## src/rtl/seg7_scan.sv

```systemverilog
// Time-multiplexed scan driver for a common-anode multi-digit 7-segment display.
// Presents one digit's code on bin per scan slot and drives the active-low anodes and decimal point.
module seg7_scan #(
   parameter int N_DIGITS = 4,
   parameter int PRESC    = 50000,
   parameter int GUARD    = 16
) (
   input  logic                    clk,
   input  logic                    rst,
   input  logic [4*N_DIGITS-1:0]   data,
   input  logic [N_DIGITS-1:0]     dp_in,
   input  logic [N_DIGITS-1:0]     blank,
   input  logic                    load,
   input  logic                    lz,
   input  logic                    en,
   output logic [3:0]              bin,
   output logic [N_DIGITS-1:0]     an_n,
   output logic                    dp_n,
   output logic                    frame
);

   localparam int IW = $clog2(N_DIGITS);
   localparam int PW = $clog2(PRESC);
   localparam logic [N_DIGITS-1:0] ONE_HOT0 = N_DIGITS'(1);

   logic [4*N_DIGITS-1:0] shadow_data;
   logic [N_DIGITS-1:0]   shadow_dp;
   logic [N_DIGITS-1:0]   shadow_blank;
   logic [PW-1:0]         presc;
   logic [IW-1:0]         idx;
   logic                  slot_blank;
   logic                  slot_lead;
   logic                  slot_dp;
   logic                  cur_lead;

   // A digit is a leading zero when it and every more significant shadow digit is zero.
   always_comb begin
      cur_lead = 1'b0;
      if (idx != '0) begin
         cur_lead = 1'b1;
         for (int k = 0; k < N_DIGITS; k++) begin
            if (k >= int'(idx) && shadow_data[4*k +: 4] != 4'h0) begin
               cur_lead = 1'b0;
            end
         end
      end
   end

   // The shadow is only sampled at slot start; the slot_* copies keep the digit stable all slot.
   always_ff @(posedge clk) begin
      if (rst) begin
         shadow_data  <= '0;
         shadow_dp    <= '0;
         shadow_blank <= '0;
         presc        <= '0;
         idx          <= '0;
         slot_blank   <= 1'b0;
         slot_lead    <= 1'b0;
         slot_dp      <= 1'b0;
         bin          <= 4'h0;
         an_n         <= '1;
         dp_n         <= 1'b1;
         frame        <= 1'b0;
      end else begin
         if (load) begin
            shadow_data  <= data;
            shadow_dp    <= dp_in;
            shadow_blank <= blank;
         end

         if (presc == PW'(PRESC - 1)) begin
            presc <= '0;
            idx   <= (idx == IW'(N_DIGITS - 1)) ? '0 : idx + 1'b1;
         end else begin
            presc <= presc + 1'b1;
         end

         frame <= 1'b0;
         if (presc == '0) begin
            bin        <= shadow_data[4*idx +: 4];
            slot_blank <= shadow_blank[idx];
            slot_lead  <= cur_lead;
            slot_dp    <= shadow_dp[idx];
            dp_n       <= ~(shadow_dp[idx] & ~shadow_blank[idx] & ~(lz & cur_lead));
            an_n       <= '1;
            frame      <= (idx == '0);
         end else begin
            dp_n <= ~(slot_dp & ~slot_blank & ~(lz & slot_lead));
            if (presc >= PW'(GUARD) && en && !slot_blank && !(lz && slot_lead)) begin
               an_n <= ~(ONE_HOT0 << idx);
            end else begin
               an_n <= '1;
            end
         end
      end
   end

endmodule

```

## config.mk

```make
export PLATFORM = ihp-sg13g2
export DESIGN_NAME = seg7_scan
export DESIGN_NICKNAME = d
export VERILOG_FILES = /design/src/rtl/seg7_scan.sv
export SDC_FILE = /design/constraint.sdc
export NUM_CORES = 1
export LEC_CHECK = 0
export ABC_AREA = 1
export BUFFER_PORTS_ARGS = -buffer_cell sg13g2_buf_4
export CAP_MARGIN = 20
export CORE_MARGIN = 35
export CORE_UTILIZATION = 61
export DETAILED_ROUTE_END_ITERATION = 16
export PLACE_DENSITY = 0.92
export SETUP_SLACK_MARGIN = 0.1
export SYNTH_ARGS = -nofsm -noshare
export SYNTH_HDL_FRONTEND = slang
export SYNTH_SLANG_ARGS = --single-unit
```

## constraint.sdc

```tcl
create_clock -name clk -period 3.27 [get_ports clk]
set_clock_uncertainty 0.1 [all_clocks]
set_input_delay 0 -clock clk [delete_from_list [all_inputs] [get_ports clk]]
set_output_delay 0 -clock clk [all_outputs]
set_load 0.005 [all_outputs]
```

## ihp-sg13g2_excerpts/config.mk

```make
# Excerpt of ihp-sg13g2/config.mk
# The design's config.mk overrides what is set with ?=.
export DONT_USE_CELLS += \
sg13g2_lgcp_1 \
sg13g2_sighold \
sg13g2_slgcp_1 \
sg13g2_dfrbp_2
export MIN_ROUTING_LAYER    ?= Metal2
export MAX_ROUTING_LAYER    ?= Metal5
```

## ihp-sg13g2_excerpts/tech.lef

```lef
# Excerpt of ihp-sg13g2/lef/sg13g2_tech.lef
LAYER Metal1
  TYPE ROUTING ;
  DIRECTION HORIZONTAL ;
  PITCH 0.42 ;
  WIDTH 0.16 ;
END Metal1
LAYER Metal2
  TYPE ROUTING ;
  DIRECTION VERTICAL ;
  PITCH 0.48 ;
  WIDTH 0.20 ;
END Metal2
LAYER Metal3
  TYPE ROUTING ;
  DIRECTION HORIZONTAL ;
  PITCH 0.42 ;
  WIDTH 0.20 ;
END Metal3
LAYER Metal4
  TYPE ROUTING ;
  DIRECTION VERTICAL ;
  PITCH 0.48 ;
  WIDTH 0.20 ;
END Metal4
LAYER Metal5
  TYPE ROUTING ;
  DIRECTION HORIZONTAL ;
  PITCH 0.42 ;
  WIDTH 0.20 ;
END Metal5
# Excerpt of ihp-sg13g2/lef/sg13g2_stdcell.lef
SITE CoreSite
  CLASS CORE ;
  SIZE 0.48 BY 3.78 ;
END CoreSite
```

## ihp-sg13g2_excerpts/setRC.tcl

```tcl
# Excerpt of ihp-sg13g2/setRC.tcl
# kohm/um and pF/um, for estimates until the routed wires are extracted.
set_layer_rc -layer Metal2 -resistance 2.53519E-03 -capacitance 1.69121E-04
set_layer_rc -layer Metal3 -resistance 1.54329E-03 -capacitance 1.82832E-04
set_layer_rc -layer Metal4 -resistance 6.31424E-04 -capacitance 1.66454E-04
set_layer_rc -layer Metal5 -resistance 6.84051E-04 -capacitance 8.57431E-05
set_wire_rc -signal -resistance 2.07259E-03 -capacitance 1.73072E-04
set_wire_rc -clock -resistance 2.48603E-03 -capacitance 1.44812E-04
```

## ihp-sg13g2_excerpts/cells.lib

```liberty
/* An excerpt, not the whole library; the values are those that the flow read. It holds, for a
   selection of cell families, the type with the most total area after synthesis (run 1). It also
   covers part of the worst setup path after layout (run 1). Some of that path's arcs have their
   delay table, with only the index points near the path's slews and loads. Further tables are
   examples, with their first few index points only. Other cells, attributes and tables are omitted.
   */
/* ihp-sg13g2/lib/sg13g2_stdcell_typ_1p20V_25C.lib */
library (sg13g2_stdcell_typ_1p20V_25C) {
  delay_model : table_lookup;
  capacitive_load_unit (1,pf);
  leakage_power_unit : "1pW";
  time_unit : "1ns";
  voltage_unit : "1V";
  nom_temperature : 25;
  nom_voltage : 1.2;
  operating_conditions (sg13g2_stdcell_typ_1p20V_25C) {
    process : 1;
    temperature : 25;
    voltage : 1.2;
  }
  lu_table_template (TIMING_DELAY_7x7ds1) {
    variable_1 : input_net_transition;
    variable_2 : total_output_net_capacitance;
  }
  power_lut_template (passive_POWER_7x1ds1) {
    variable_1 : input_transition_time;
  }
  cell (sg13g2_a21oi_1) {
    area : 9.072;
    cell_leakage_power : 114.477;
    pin (Y) {
      direction : "output";
      function : "!((A1*A2)+B1)";
      max_capacitance : 0.3;
    }
    pin (A1) {
      direction : "input";
      capacitance : 0.00301392;
    }
    pin (A2) {
      direction : "input";
      capacitance : 0.00304949;
    }
    pin (B1) {
      direction : "input";
      capacitance : 0.00287829;
    }
  }
  cell (sg13g2_dfrbpq_1) {
    area : 48.9888;
    cell_leakage_power : 510.516;
    pin (Q) {
      direction : "output";
      function : "IQ";
      max_capacitance : 0.3;
      timing () {
        related_pin : "CLK";
        timing_sense : non_unate;
        timing_type : rising_edge;
        cell_rise (TIMING_DELAY_7x7ds1) {
          index_1 ("0.0186, 0.0966");
          index_2 ("0.001, 0.0234, 0.039, 0.0648");
          values ( \
            "0.156312, 0.221556, 0.264872, 0.336742", \
            "0.193883, 0.259702, 0.303134, 0.374646" \
          );
        }
      }
    }
    pin (CLK) {
      direction : "input";
      capacitance : 0.00276968;
      internal_power () {
        rise_power (passive_POWER_7x1ds1) {
          index_1 ("0.0186, 0.0966, 0.174");
          values ( \
            "0.0110468, 0.0106605, 0.0106869" \
          );
        }
      }
    }
    pin (D) {
      direction : "input";
      capacitance : 0.00141962;
    }
    pin (RESET_B) {
      direction : "input";
      capacitance : 0.00508666;
    }
    ff (IQ,IQN) {
      clear : "RESET_B'";
      clocked_on : "CLK";
      next_state : "D";
    }
  }
  cell (sg13g2_inv_1) {
    area : 5.4432;
    cell_leakage_power : 63.0032;
    pin (Y) {
      direction : "output";
      function : "!(A)";
      max_capacitance : 0.3;
    }
    pin (A) {
      direction : "input";
      capacitance : 0.00286745;
    }
  }
  cell (sg13g2_nand2_1) {
    area : 7.2576;
    pin (Y) {
      direction : "output";
      function : "!(A*B)";
      max_capacitance : 0.3;
      timing () {
        related_pin : "A";
        timing_sense : negative_unate;
        timing_type : combinational;
        cell_rise (TIMING_DELAY_7x7ds1) {
          index_1 ("0.0966, 0.174");
          index_2 ("0.001, 0.0234");
          values ( \
            "0.0437056, 0.129513", \
            "0.0541793, 0.163308" \
          );
        }
      }
    }
    pin (A) {
      direction : "input";
      capacitance : 0.00288593;
    }
    pin (B) {
      direction : "input";
      capacitance : 0.00297812;
    }
  }
  cell (sg13g2_nand2_2) {
    area : 10.8864;
    pin (Y) {
      direction : "output";
      function : "!(A*B)";
      max_capacitance : 0.6;
      timing () {
        related_pin : "B";
        timing_sense : negative_unate;
        timing_type : combinational;
        cell_fall (TIMING_DELAY_7x7ds1) {
          index_1 ("0.0966, 0.174");
          index_2 ("0.001, 0.0468");
          values ( \
            "0.0573555, 0.170153", \
            "0.0707263, 0.201703" \
          );
        }
      }
    }
    pin (A) {
      direction : "input";
      capacitance : 0.00559162;
    }
    pin (B) {
      direction : "input";
      capacitance : 0.00571313;
    }
  }
  cell (sg13g2_nand3_1) {
    area : 9.072;
    pin (Y) {
      direction : "output";
      function : "!(A*B*C)";
      max_capacitance : 0.3;
      timing () {
        related_pin : "A";
        timing_sense : negative_unate;
        timing_type : combinational;
        cell_fall (TIMING_DELAY_7x7ds1) {
          index_1 ("0.0966, 0.174, 0.3294");
          index_2 ("0.001, 0.0234");
          values ( \
            "0.0694206, 0.217081", \
            "0.0856332, 0.252329", \
            "0.108146, 0.311207" \
          );
        }
      }
    }
    pin (A) {
      direction : "input";
      capacitance : 0.00287977;
    }
    pin (B) {
      direction : "input";
      capacitance : 0.00300949;
    }
    pin (C) {
      direction : "input";
      capacitance : 0.00297917;
    }
  }
  cell (sg13g2_nor2_1) {
    area : 7.2576;
    cell_leakage_power : 82.9235;
    pin (Y) {
      direction : "output";
      function : "!(A+B)";
      max_capacitance : 0.3;
    }
    pin (A) {
      direction : "input";
      capacitance : 0.00304068;
    }
    pin (B) {
      direction : "input";
      capacitance : 0.00291906;
    }
  }
  cell (sg13g2_nor2b_2) {
    area : 12.7008;
    pin (Y) {
      direction : "output";
      function : "!(A+!B_N)";
      max_capacitance : 0.6;
      timing () {
        related_pin : "A";
        timing_sense : negative_unate;
        timing_type : combinational;
        cell_fall (TIMING_DELAY_7x7ds1) {
          index_1 ("0.0186, 0.0966, 0.174");
          index_2 ("0.001, 0.0468");
          values ( \
            "0.0200522, 0.0762119", \
            "0.0392955, 0.122412", \
            "0.0494213, 0.157155" \
          );
        }
      }
    }
    pin (A) {
      direction : "input";
      capacitance : 0.00567165;
    }
    pin (B_N) {
      direction : "input";
      capacitance : 0.00268047;
    }
  }
  cell (sg13g2_nor3_2) {
    area : 16.3296;
    pin (Y) {
      direction : "output";
      function : "!(A+B+C)";
      max_capacitance : 0.6;
      timing () {
        related_pin : "C";
        timing_sense : negative_unate;
        timing_type : combinational;
        cell_rise (TIMING_DELAY_7x7ds1) {
          index_1 ("0.0186, 0.0966, 0.174, 0.3294");
          index_2 ("0.001, 0.0468");
          values ( \
            "0.0462979, 0.253526", \
            "0.0695274, 0.282839", \
            "0.0837911, 0.313448", \
            "0.103388, 0.372808" \
          );
        }
      }
    }
    pin (A) {
      direction : "input";
      capacitance : 0.00575969;
    }
    pin (B) {
      direction : "input";
      capacitance : 0.0057518;
    }
    pin (C) {
      direction : "input";
      capacitance : 0.00557185;
    }
  }
  cell (sg13g2_o21ai_1) {
    area : 9.072;
    cell_leakage_power : 126.64;
    pin (Y) {
      direction : "output";
      function : "!((A1+A2)*B1)";
      max_capacitance : 0.3;
    }
    pin (A1) {
      direction : "input";
      capacitance : 0.00337155;
    }
    pin (A2) {
      direction : "input";
      capacitance : 0.0033406;
    }
    pin (B1) {
      direction : "input";
      capacitance : 0.00320963;
    }
  }
}
```

=== Cells and area after synthesis (run 1), for the excerpt's cell types ===
{| class="wikitable"
|+ Instances and area
! library cell !! count !! area (µm²)
|-
| dfrbpq_1 || 55 || 2,694.4
|-
| a21oi_1 || 35 || 317.5
|-
| o21ai_1 || 32 || 290.3
|-
| inv_1 || 46 || 250.4
|-
| nor2_1 || 28 || 203.2
|-
| nand2_1 || 21 || 152.4
|-
| nand3_1 || 9 || 81.6
|-
| nor3_2 || 3 || 49.0
|-
| nor2b_2 || 2 || 25.4
|-
| nand2_2 || 2 || 21.8
|-
| types not in the excerpt (14) || 52 || 496.8
|-
| total || 285 || 4,582.9
|}

=== Worst setup path after layout (run 1), arc by arc ===
With extracted wires. A load is pins plus wire; the timer also models wire resistance, so a delay can differ from the table's value at that load.

* Path kind: register to register
* Clock arrival at the launching flip-flop: 0.2372 ns

{| class="wikitable"
|+ Arcs
! library cell !! timing arc !! transitions !! wire delay to the input (ns) !! input slew (ns) !! load (pF) !! arc delay (ns)
|-
| dfrbpq_1 || CLK to Q || rise to rise || 0.0000 || 0.0484 || 0.0250 || 0.2405
|-
| nand2_2 || B to Y || rise to fall || 0.0004 || 0.1076 || 0.0195 || 0.1056
|-
| nor3_2 || C to Y || fall to rise || 0.0002 || 0.0762 || 0.0220 || 0.1604
|-
| nand3_1 || A to Y || rise to fall || 0.0002 || 0.1710 || 0.0157 || 0.1936
|-
| nor3_2 || C to Y || fall to rise || 0.0001 || 0.1674 || 0.0206 || 0.1801
|-
| nand3_1 || A to Y || rise to fall || 0.0001 || 0.1731 || 0.0138 || 0.1802
|-
| nor3_2 || C to Y || fall to rise || 0.0001 || 0.1526 || 0.0249 || 0.1973
|-
| nand3_1 || A to Y || rise to fall || 0.0003 || 0.1964 || 0.0074 || 0.1381
|-
| nand2_1 || A to Y || fall to rise || 0.0001 || 0.1082 || 0.0094 || 0.0787
|-
| nor2b_2 || A to Y || rise to fall || 0.0001 || 0.0621 || 0.0023 || 0.0328
|}

* Arrival: 1.7461 ns
* Required time: 3.2954 ns
* Slack: 1.5493 ns

==> results of run 1 <==
## synth_stat cells
library cell	n	area (µm²)
sg13g2_and2_1	2	18.1
sg13g2_tiehi	1	7.26
sg13g2_nor4_1	1	10.9
sg13g2_dfrbpq_1	55	2690
sg13g2_nor2_1	28	203
sg13g2_nor2b_2	2	25.4
sg13g2_nand2b_1	1	9.07
sg13g2_nor2b_1	3	27.2
sg13g2_a221oi_1	2	29.0
sg13g2_nor3_1	18	163
sg13g2_buf_1	9	65.3
sg13g2_a21o_1	1	12.7
sg13g2_nor3_2	3	49.0
sg13g2_nand4_1	3	32.7
sg13g2_a22oi_1	8	86.8
sg13g2_nand3_1	9	81.6
sg13g2_nand2_2	2	21.8
sg13g2_nand3b_1	1	12.7
sg13g2_xnor2_1	1	14.5
sg13g2_nand2_1	21	152
sg13g2_o21ai_1	32	290
sg13g2_inv_2	1	7.26
sg13g2_a21oi_1	35	318
sg13g2_inv_1	46	250
## final timing paths
| kind | endpoint | slack (ns) | from |
|---|---|---|---|
| worst max-delay path | presc[15] | 1.55 | presc[0] |
| worst min-delay path | shadow_data[2] | 0.06 | load |
| worst max register to register | presc[15] | 1.55 | presc[0] |
| worst min register to register | shadow_data[0] | 0.20 | shadow_data[0] |
## power by group through the flow
stage	combinational, W	clock, W	sequential, W
6_report	0.000123	0.000244	0.000946
5_1_grt	0.000131	0.000267	0.000947
4_1_cts	0.000113	0.000240	0.000945
3_5_place_dp	0.0000839	0	0.000957
3_3_place_gp	0.0000815	0	0.000956
2_1_floorplan	0.0000444	0	0.000953
## worst max-delay path, cell delays in order (launching register included)
cell and delay, ns:
sg13g2_dfrbpq_1 0.24, sg13g2_nand2_2 0.11, sg13g2_nor3_2 0.16, sg13g2_nand3_1 0.19
sg13g2_nor3_2 0.18, sg13g2_nand3_1 0.18, sg13g2_nor3_2 0.20, sg13g2_nand3_1 0.14
sg13g2_nand2_1 0.08, sg13g2_nor2b_2 0.03
## timing repair
| action | 4_1_cts | 5_1_grt |
|---|---|---|
| hold endpoints to repair | 37 | 0 |
| setup buffers | 0 | 0 |
| hold buffers | 36 | 0 |
## flip-flops by register name (all words and copies together) (netlist names)
signal,cells
dp_n,1
slot_dp,1
presc,16
shadow_dp,4
shadow_blank,4
shadow_data,16
frame,1
slot_lead,1
an_n,4
slot_blank,1
idx,2
bin,4
## cells by family (layout without fill, tap and decap cells)
kind of cell / after synthesis / after routing / share of synthesized area
simple gates: 94 / 94 / 0.176
compound gates: 78 / 78 / 0.161
buf+inv: 56 / 143 / 0.0705
flops: 55 / 55 / 0.588
other cells: 1 / 55 / 0.00158
xor+xnor: 1 / 1 / 0.00317
## final cells by class
| cell class | count | share of cell area |
|---|---|---|
| sequential | 55 | 0.430 |
| multi-input combinational | 173 | 0.248 |
| timing repair buffer | 86 | 0.196 |
| tie | 55 | 0.0636 |
| inverter | 47 | 0.0411 |
| clock buffer | 9 | 0.0208 |
| clock inverter | 1 | 0.000868 |
## per-layer routing
layer / share of wire / vias to the layer above
Metal2: 0.54 / 1161
Metal4: 0.11 / 4
Metal5: 0.0024 / -
Metal1: - / 1216
Metal3: 0.35 / 161
## through the flow
stage | hold slack, ns | total power (W)
2_1_floorplan | -0.0441 | 0.000998
3_3_place_gp | 0.0596 | 0.00104
3_5_place_dp | 0.0664 | 0.00104
4_1_cts | 0.00659 | 0.00130
5_1_grt | 0.0603 | 0.00134
6_report | 0.0594 | 0.00131
==> flow_metrics.py, run 1 <==
metrics = {
    "run_status": {
        "status": "complete, no violations",
    },
    "sta": {
        "grt_setup_unrepaired": "false",
        "final-hold-violation-count": 0,
        "setup_total_negative_slack_ns": 0,
        "period_share": 0.526,
        "achievable-frequency_ghz": 0.581,
        "period_minus_slack_ns": 1.72,
        "slew_violations": 0,
        "final_critical_path_setup_slack_ns": 1.55,
        "setup_viol": 0,
        "drv_fanout": 0,
        "slew_at_the_pin_closest_to_its_max_slew_limit_ns": 0.430,
        "maxSlewHeadroom": 0.829,
    },
    "detailed_routing": {
        "post_drt_via_cell_ratio": 5.97,
        "final_antenna_net_count": 0,
        "drt-pass1-iter-count": 4,
        "dr_wl_metal4_mm": 1.23,
        "route.layer.metal2.wl_mm": 6.01,
        "dr_wl_metal3_mm": 3.96,
        "drc": 0,
        "drt-initial-drc-count": 229,
        "num_vias": 2542,
        "totalWireLength_mm": 11.2,
        "wire_per_inst_um": 26.3,
    },
    "die": {
        "dieArea_um2": 24500,
        "pin_count": 39,
        "fp-row-count": 22,
        "start_util": 0.638,
        "fp.coreArea_um2": 7190,
        "well_tap_count": 0,
        "die_wd_um": 157,
        "die_height_um": 157,
    },
    "clock_tree": {
        "clk_transition_reported_paths_ns": 0.05,
        "cts_max_level": 3,
        "post_cts_resized": 0,
        "cts.sinks": 55,
        "clock_tree_from_tritoncts": "done",
        "clkLatencyLatePin_ns": 0.25,
        "cts.path.max_buffers": 2,
        "cts_made_buffers": 9,
        "root_buffer_master": "sg13g2_buf_4",
    },
    "finish": {
        "finalInstanceArea_um2": 6270,
        "fin_nets": 456,
        "area_growth_pct": 36.9,
        "multi_input_comb_area_um2": 1560,
        "drive_above_1_share": 0.129,
        "ff_latch_area_um2": 2690,
        "fillCellCount": 232,
        "most_frequent_cells_in_the_layout": "sg13g2_dfrbpq_1, sg13g2_tiehi, sg13g2_inv_1, sg13g2_buf_4, sg13g2_dlygate4sd3_1",
        "postLayoutCoreUtil": 0.873,
        "insertedDiodeCount": 0,
        "instances_no_fill": 426,
    },
    "global_routing": {
        "wire_length_of_the_first_global_routing_pass_mm": 16.5,
        "gr-usage-metal4": 0.00930,
        "groute.layer.metal2.usage": 0.174,
        "antenna_violations_before_repair": 0,
        "grt_use_metal3": 0.0755,
        "first_global_vias": 2395,
        "grt_use_total": 0.0617,
        "globalRoute.busiestLayer": "Metal2",
        "grt_start_max_net_pins": 9,
        "grt_overflow": 0,
    },
    "power": {
        "vdd.ir_drop.worst_v": 0.00193,
        "p_leak_nw": 107,
        "sw_frac_of_total": 0.162,
        "power.share.clock": 0.186,
        "pwr-share-comb": 0.094,
        "netSwitchingPower_w": 0.000213,
        "power-per-cell-area_nw_per_um2": 209,
        "intPower_w": 0.00110,
        "seq_power_share": 0.721,
    },
    "critical_path": {
        "critical_path_required_ns": 3.30,
        "timing.reg2reg.worst_path_depth": 9,
        "critical_path.max_fanout": 5,
        "ws_path_type": "reg -> reg",
        "endpoint_kind": "flop",
        "worst_setup_path_start_kind": "flop",
        "worstPathArrival_ns": 1.75,
    },
    "placed_design": {
        "pre_cts_ws_ns": 1.68,
        "port_buffers": 38,
        "dp.cells": 380,
        "detailed_place.area_um2": 5550,
        "gp_routability_congestion": 0.512,
        "hpwlAfterDp_mm": 6.92,
    },
    "worst_hold_path": {
        "worst_hold_path_type": "in -> reg",
        "min_path_cells": 3,
    },
    "logic_synthesis": {
        "yosys.cell_types.count": 24,
        "warnings_from_yosys": 1,
        "synth_area_per_cell_um2": 16.1,
        "synth-seq-area-share": 0.588,
        "ys_seq_elements": 55,
        "netlist_instances": 285,
        "netlist_area_um2": 4580,
    },
    "flow_run": {
        "reported_max_cap_violation_count": 0,
    },
}
Power figures use the tool's default switching activity.
==> inputs of run 2 (changes only) <==
--- a/config.mk
+++ b/config.mk
@@ -9,9 +9,9 @@
 export BUFFER_PORTS_ARGS = -buffer_cell sg13g2_buf_4
 export CAP_MARGIN = 20
 export CORE_MARGIN = 35
-export CORE_UTILIZATION = 61
+export CORE_UTILIZATION = 56
 export DETAILED_ROUTE_END_ITERATION = 16
-export PLACE_DENSITY = 0.92
+export PLACE_DENSITY = 0.86
 export SETUP_SLACK_MARGIN = 0.1
 export SYNTH_ARGS = -nofsm -noshare
 export SYNTH_HDL_FRONTEND = slang
==> constraint.sdc (replaced) <==
create_clock -name clk -period 1.6 [get_ports clk]
set_clock_uncertainty 0.1 [all_clocks]
set_input_delay 0 -clock clk [delete_from_list [all_inputs] [get_ports clk]]
set_output_delay 0 -clock clk [all_outputs]
set_load 0.005 [all_outputs]
==> run 2 against run 1 <==
Worst hold slack worse by 0.018 ns. First-iteration DRC count is 20% lower. Clock power is 99% higher. Register-to-register slack worse by 1.4 ns. Highest routed layer is now Metal4. Largest power group unchanged. Die area is 4.9% higher.
==> flow_metrics.py, run 2 (synthesis gave the netlist of run 1 again) <==
metrics = {
    "clock_tree": {
        "clock_tree_from_tritoncts": "done",
        "cts_made_buffers": 9,
        "cts.sinks": 55,
        "clk_transition_reported_paths_ns": 0.05,
        "cts_max_level": 3,
        "clkLatencyLatePin_ns": 0.24,
        "cts.path.max_buffers": 2,
        "root_buffer_master": "sg13g2_buf_4",
    },
    "die": {
        "pin_count": 39,
        "die_wd_um": 160,
        "die_height_um": 160,
        "fp-row-count": 23,
        "start_util": 0.584,
        "well_tap_count": 0,
        "fp.coreArea_um2": 7850,
        "dieArea_um2": 25700,
    },
    "finish": {
        "layout_commonest_cell": "sg13g2_tiehi",
        "largestRegisters": "presc: 16 flops, shadow_data: 16 flops",
        "fin_nets": 470,
        "finalInstanceArea_um2": 6380,
        "insertedDiodeCount": 0,
        "drive_above_1_share": 0.141,
        "multi_input_comb_area_um2": 1560,
        "ff_latch_area_um2": 2700,
        "fillCellCount": 298,
        "most_frequent_cells_in_the_layout": "sg13g2_tiehi, sg13g2_dfrbpq_1, sg13g2_inv_1, sg13g2_buf_4",
        "instances_no_fill": 440,
        "area_growth_pct": 39.2,
    },
    "sta": {
        "setup_total_negative_slack_ns": 0,
        "setup_viol": 0,
        "achievable-frequency_ghz": 0.678,
        "period_minus_slack_ns": 1.48,
        "final-hold-violation-count": 0,
        "period_share": 0.922,
        "grt_setup_unrepaired": "true",
        "slew_violations": 0,
        "drv_fanout": 0,
        "maxSlewHeadroom": 0.909,
        "slew_at_the_pin_closest_to_its_max_slew_limit_ns": 0.229,
    },
    "critical_path": {
        "ws_path_type": "reg -> reg",
        "critical_path.max_fanout": 4,
        "worst_setup_path_start_kind": "flop",
        "critical_path.reg2reg.startpoint": "presc[1]",
        "worst_r2r_endpoint": "presc[14]",
        "cp_cell_sequence": "nand2_2, nor3_2, nand3_1, nor3_2, nand3_1, nor3_2, buf_2, nand3_1, nand2_1, nor2b_2",
        "reg2reg_slack_ns": 0.12,
        "crit_slowest_cell": "sg13g2_dfrbpq_2",
        "endpoint_kind": "flop",
        "critical_path_required_ns": 1.62,
        "critical_path.max_stage_delay_ns": 0.20,
        "timing.reg2reg.worst_path_depth": 10,
        "launching_instance_or_port_of_the_critical_path": "presc[1]",
        "worstPathArrival_ns": 1.50,
    },
    "global_routing": {
        "wire_length_of_the_first_global_routing_pass_mm": 15.8,
        "grt_overflow": 0,
        "grt_use_total": 0.0540,
        "first_global_vias": 2378,
        "grt_start_max_net_pins": 9,
        "antenna_violations_before_repair": 0,
    },
    "power": {
        "vdd.ir_drop.worst_v": 0.00268,
        "power-per-cell-area_nw_per_um2": 418,
        "p_leak_nw": 139,
    },
    "detailed_routing": {
        "num_vias": 2467,
        "totalWireLength_mm": 10.3,
        "drc": 0,
        "drt-initial-drc-count": 184,
        "wire_per_inst_um": 23.4,
        "post_drt_via_cell_ratio": 5.61,
        "final_antenna_net_count": 0,
        "drt-pass1-iter-count": 4,
    },
    "placed_design": {
        "hpwlAfterDp_mm": 7.03,
        "dp.cells": 386,
        "port_buffers": 38,
        "gp_routability_congestion": 0.509,
        "detailed_place.area_um2": 5600,
    },
    "run_status": {
        "status": "complete, no violations",
    },
    "worst_hold_path": {
        "hold_path_endpoint": "shadow_data[14]",
        "worst_hold_path_type": "in -> reg",
        "launch_instance_of_the_worst_min_delay_path": "load",
        "min_path_cells": 4,
    },
    "flow_run": {
        "reported_max_cap_violation_count": 0,
    },
}
[run 2: where the power goes]
part / internal (W) / switching, W
clock: 0.000209 / 0.000276
combinational: 0.000132 / 0.000117
sequential: 0.00191 / 0.0000246
total: 0.00225 / 0.000417
[run 2: per-layer routing]
layer / vias up / wire length [µm] / GRT usage
Metal1: 1249 / - / -
Metal5: - / 0 / 0
Metal2: 1138 / 5780 / 0.145
Metal4: 0 / 388 / 0.00220
Metal3: 80 / 4130 / 0.0763
[run 2: through the flow]
stage	power (W)	utilization	setup slack, ns	hold WS (ns)
global route	0.00276	0.813	0.0118	0.0459
finish	0.00267	0.813	0.125	0.0414
floorplan	0.00204	-	0.220	-0.0441
global placement	0.00212	0.713	0.205	0.0626
CTS	0.00266	0.805	0.101	0.00367
detailed placement	0.00213	0.713	0.101	0.0639
[run 2: cell type report]
| cell class | instances | area share |
|---|---|---|
| sequential | 55 | 0.423 |
| multi-input combinational | 173 | 0.244 |
| timing repair buffer | 100 | 0.208 |
| tie | 55 | 0.0626 |
| inverter | 47 | 0.0404 |
| clock buffer | 9 | 0.0205 |
| clock inverter | 1 | 0.000853 |
[run 2: worst max path at each step]
stage               slack [ns]        end  cells past startpoint
global route              0.01  presc[14]                     10
detailed placement        0.10  presc[14]                      9
global placement          0.21  presc[15]                      9
finish                    0.12  presc[14]                     10
floorplan                 0.22  presc[14]                      9
CTS                       0.10  presc[14]                      9
[run 2: what timing repair did]
item / 4_1_cts / 5_1_grt
resized for setup: 0 / 4
setup endpoints to repair: 2 / 18
hold buffers: 35 / 0
cloned: 0 / 0
pin swaps: 2 / 6
setup buffers: 2 / 7
endpoints found under the hold margin: 36 / 0
[run 2: worst max-delay path: cells and delay by family (launching register included)]
family | cells | cell delay, ns
AND/OR/NAND/NOR | 9 | 0.95
flip-flops | 1 | 0.20
buffers and inverters | 1 | 0.13
==> inputs of run 3 (changes only) <==
--- a/config.mk
+++ b/config.mk
@@ -8,8 +8,10 @@
 export ABC_AREA = 1
 export BUFFER_PORTS_ARGS = -buffer_cell sg13g2_buf_4
 export CAP_MARGIN = 20
+export CELL_PAD_IN_SITES_DETAIL_PLACEMENT = 0
+export CELL_PAD_IN_SITES_GLOBAL_PLACEMENT = 1
 export CORE_MARGIN = 35
-export CORE_UTILIZATION = 56
+export CORE_UTILIZATION = 45
 export DETAILED_ROUTE_END_ITERATION = 16
 export PLACE_DENSITY = 0.86
 export SETUP_SLACK_MARGIN = 0.1
==> run 3 against run 2 <==
First-iteration DRC count is 44% lower. Critical path depth is 1 lower. Highest routed layer is now Metal5. Sequential power hardly changed. Wire length is 11% lower. Global-route usage is 1.2 points lower.
==> flow_metrics.py, run 3 (synthesis gave the netlist of run 1 again) <==
metrics = {
    "power": {
        "sw_frac_of_total": 0.151,
        "report.power.total_w": 0.00264,
        "pwr-share-comb": 0.085,
        "intPower_w": 0.00224,
        "seq_power_share": 0.732,
        "power.share.clock": 0.183,
        "vdd.ir_drop.worst_v": 0.00440,
        "netSwitchingPower_w": 0.000399,
        "p_leak_nw": 237,
        "power-per-cell-area_nw_per_um2": 420,
    },
    "global_routing": {
        "grt_use_total": 0.0418,
        "grt_overflow": 0,
        "wire_length_of_the_first_global_routing_pass_mm": 13.8,
        "antenna_violations_before_repair": 0,
        "grt_start_max_net_pins": 9,
        "first_global_vias": 2263,
    },
    "clock_tree": {
        "clkLatencyLatePin_ns": 0.23,
        "cts_made_buffers": 9,
        "clock_tree_from_tritoncts": "done",
        "cts_max_level": 3,
        "cts.path.max_buffers": 2,
        "root_buffer_master": "sg13g2_buf_4",
        "cts.sinks": 55,
        "clk_transition_reported_paths_ns": 0.05,
    },
    "critical_path": {
        "worst-path-buf-inv": 0,
        "worstPathArrival_ns": 1.48,
        "worst_setup_path_start_kind": "flop",
        "cp_cell_sequence": "nand2_2, nor3_2, nand3_1, nor3_2, nand3_1, nor3_2, nand2_2, nand2_1, nor2b_2",
        "critical_path_required_ns": 1.61,
        "cp_top_family": "simple AND/OR/NAND/NOR gates",
        "critical_path.max_fanout": 5,
        "dominant_cell_type_by_count_on_the_critical_path": "sg13g2_nor3_2",
        "crit_slowest_cell": "sg13g2_dfrbpq_2",
        "launching_instance_or_port_of_the_critical_path": "presc[0]",
        "critical_path.max_stage_delay_ns": 0.21,
        "ws_path_type": "reg -> reg",
        "endpoint_kind": "flop",
        "critical_path.reg2reg.startpoint": "presc[0]",
    },
    "worst_hold_path": {
        "worst_hold_path_type": "in -> reg",
        "launch_instance_of_the_worst_min_delay_path": "rst",
    },
    "finish": {
        "postLayoutCoreUtil": 0.660,
        "most_frequent_cells_in_the_layout": "sg13g2_tiehi, sg13g2_dfrbpq_1, sg13g2_buf_4",
        "finalInstanceArea_um2": 6290,
        "drive_above_1_share": 0.150,
        "insertedDiodeCount": 0,
        "largestRegisters": "presc: 16 flops, shadow_data: 16 flops",
        "fin_nets": 464,
        "area_growth_pct": 37.1,
        "layout_commonest_cell": "sg13g2_tiehi",
    },
    "sta": {
        "period_share": 0.916,
        "setup_total_negative_slack_ns": 0,
        "final-hold-violation-count": 0,
        "slew_violations": 0,
        "maxSlewHeadroom": 0.901,
        "grt_setup_unrepaired": "true",
        "drv_fanout": 0,
        "slew_at_the_pin_closest_to_its_max_slew_limit_ns": 0.248,
        "final_critical_path_setup_slack_ns": 0.135,
        "period_minus_slack_ns": 1.46,
        "achievable-frequency_ghz": 0.683,
        "setup_viol": 0,
    },
    "die": {
        "start_util": 0.481,
        "pin_count": 39,
        "die_height_um": 171,
        "fp.coreArea_um2": 9530,
        "die_wd_um": 171,
        "fp-row-count": 25,
        "well_tap_count": 0,
        "dieArea_um2": 29200,
    },
    "placed_design": {
        "gp_routability_congestion": 0.495,
        "detailed_place.area_um2": 5590,
        "port_buffers": 38,
        "pre_cts_ws_ns": 0.0926,
        "hpwlAfterDp_mm": 6.66,
    },
    "detailed_routing": {
        "final_antenna_net_count": 0,
        "totalWireLength_mm": 9.15,
        "drt-initial-drc-count": 103,
        "num_vias": 2259,
        "drc": 0,
        "wire_per_inst_um": 21.1,
        "drt-pass1-iter-count": 4,
        "post_drt_via_cell_ratio": 5.21,
    },
    "flow_run": {
        "reported_max_cap_violation_count": 0,
    },
    "run_status": {
        "status": "complete, no violations",
    },
}
run 3: metal layers:
metal	part of all wire	global-route usage	wire length (µm)
Metal2	0.51	0.102	4700
Metal5	0.0042	0	38
Metal4	0.028	0	255
Metal3	0.45	0.0684	4160
run 3: power groups by stage:
| stage | logic [W] | registers (W) | clock network [W] |
|---|---|---|---|
| after floorplan | 0.0000908 | 0.00195 | 0 |
| after global placement | 0.000171 | 0.00195 | 0 |
| after detailed placement | 0.000172 | 0.00196 | 0 |
| after CTS | 0.000216 | 0.00193 | 0.000502 |
| after global routing | 0.000248 | 0.00193 | 0.000548 |
| final | 0.000225 | 0.00193 | 0.000482 |
run 3: stage by stage:
| stage | instances | hold slack (ns) |
|---|---|---|
| 3_5_place_dp | 385 | 0.0599 |
| 5_1_grt | 434 | 0.178 |
| 6_report | 434 | 0.189 |
| 2_1_floorplan | 339 | -0.0441 |
| 3_3_place_gp | 385 | 0.0583 |
| 4_1_cts | 426 | 0.178 |
run 3: worst reg2reg max path, stage by stage (launching register included):
cell             delay (ns)
sg13g2_dfrbpq_2        0.21
sg13g2_nand2_2         0.06
sg13g2_nor3_2          0.13
sg13g2_nand3_1         0.16
sg13g2_nor3_2          0.13
sg13g2_nand3_1         0.14
sg13g2_nor3_2          0.19
sg13g2_nand2_2         0.10
sg13g2_nand2_1         0.04
sg13g2_nor2b_2         0.09
run 3: path summary, 6_finish.rpt:
| check | slack, ns | depth (start not counted) | endpoint |
|---|---|---|---|
| min | 0.19 | 3 | bin[1] |
| max reg2reg | 0.14 | 9 | presc[15] |
| max | 0.14 | 9 | presc[15] |
| min reg2reg | 0.20 | 2 | shadow_data[0] |
run 3: final cells by class:
class / count / area (µm²)
clock inverters: 1 / 5.44
inverters: 47 / 259
clock buffers: 9 / 131
repair buffers: 94 / 1220
fillers: 498 / 3240
multi-input cells: 173 / 1570
flip-flops and latches: 55 / 2700
tie cells: 55 / 399
run 3: what timing repair did:
| item | 4_1_cts | 5_1_grt |
|---|---|---|
| setup buffers | 3 | 8 |
| setup endpoints to repair | 2 | 18 |
| pin swaps | 3 | 7 |
| hold endpoints to repair | 40 | 0 |
| hold buffers | 28 | 0 |
| resized for setup | 1 | 7 |
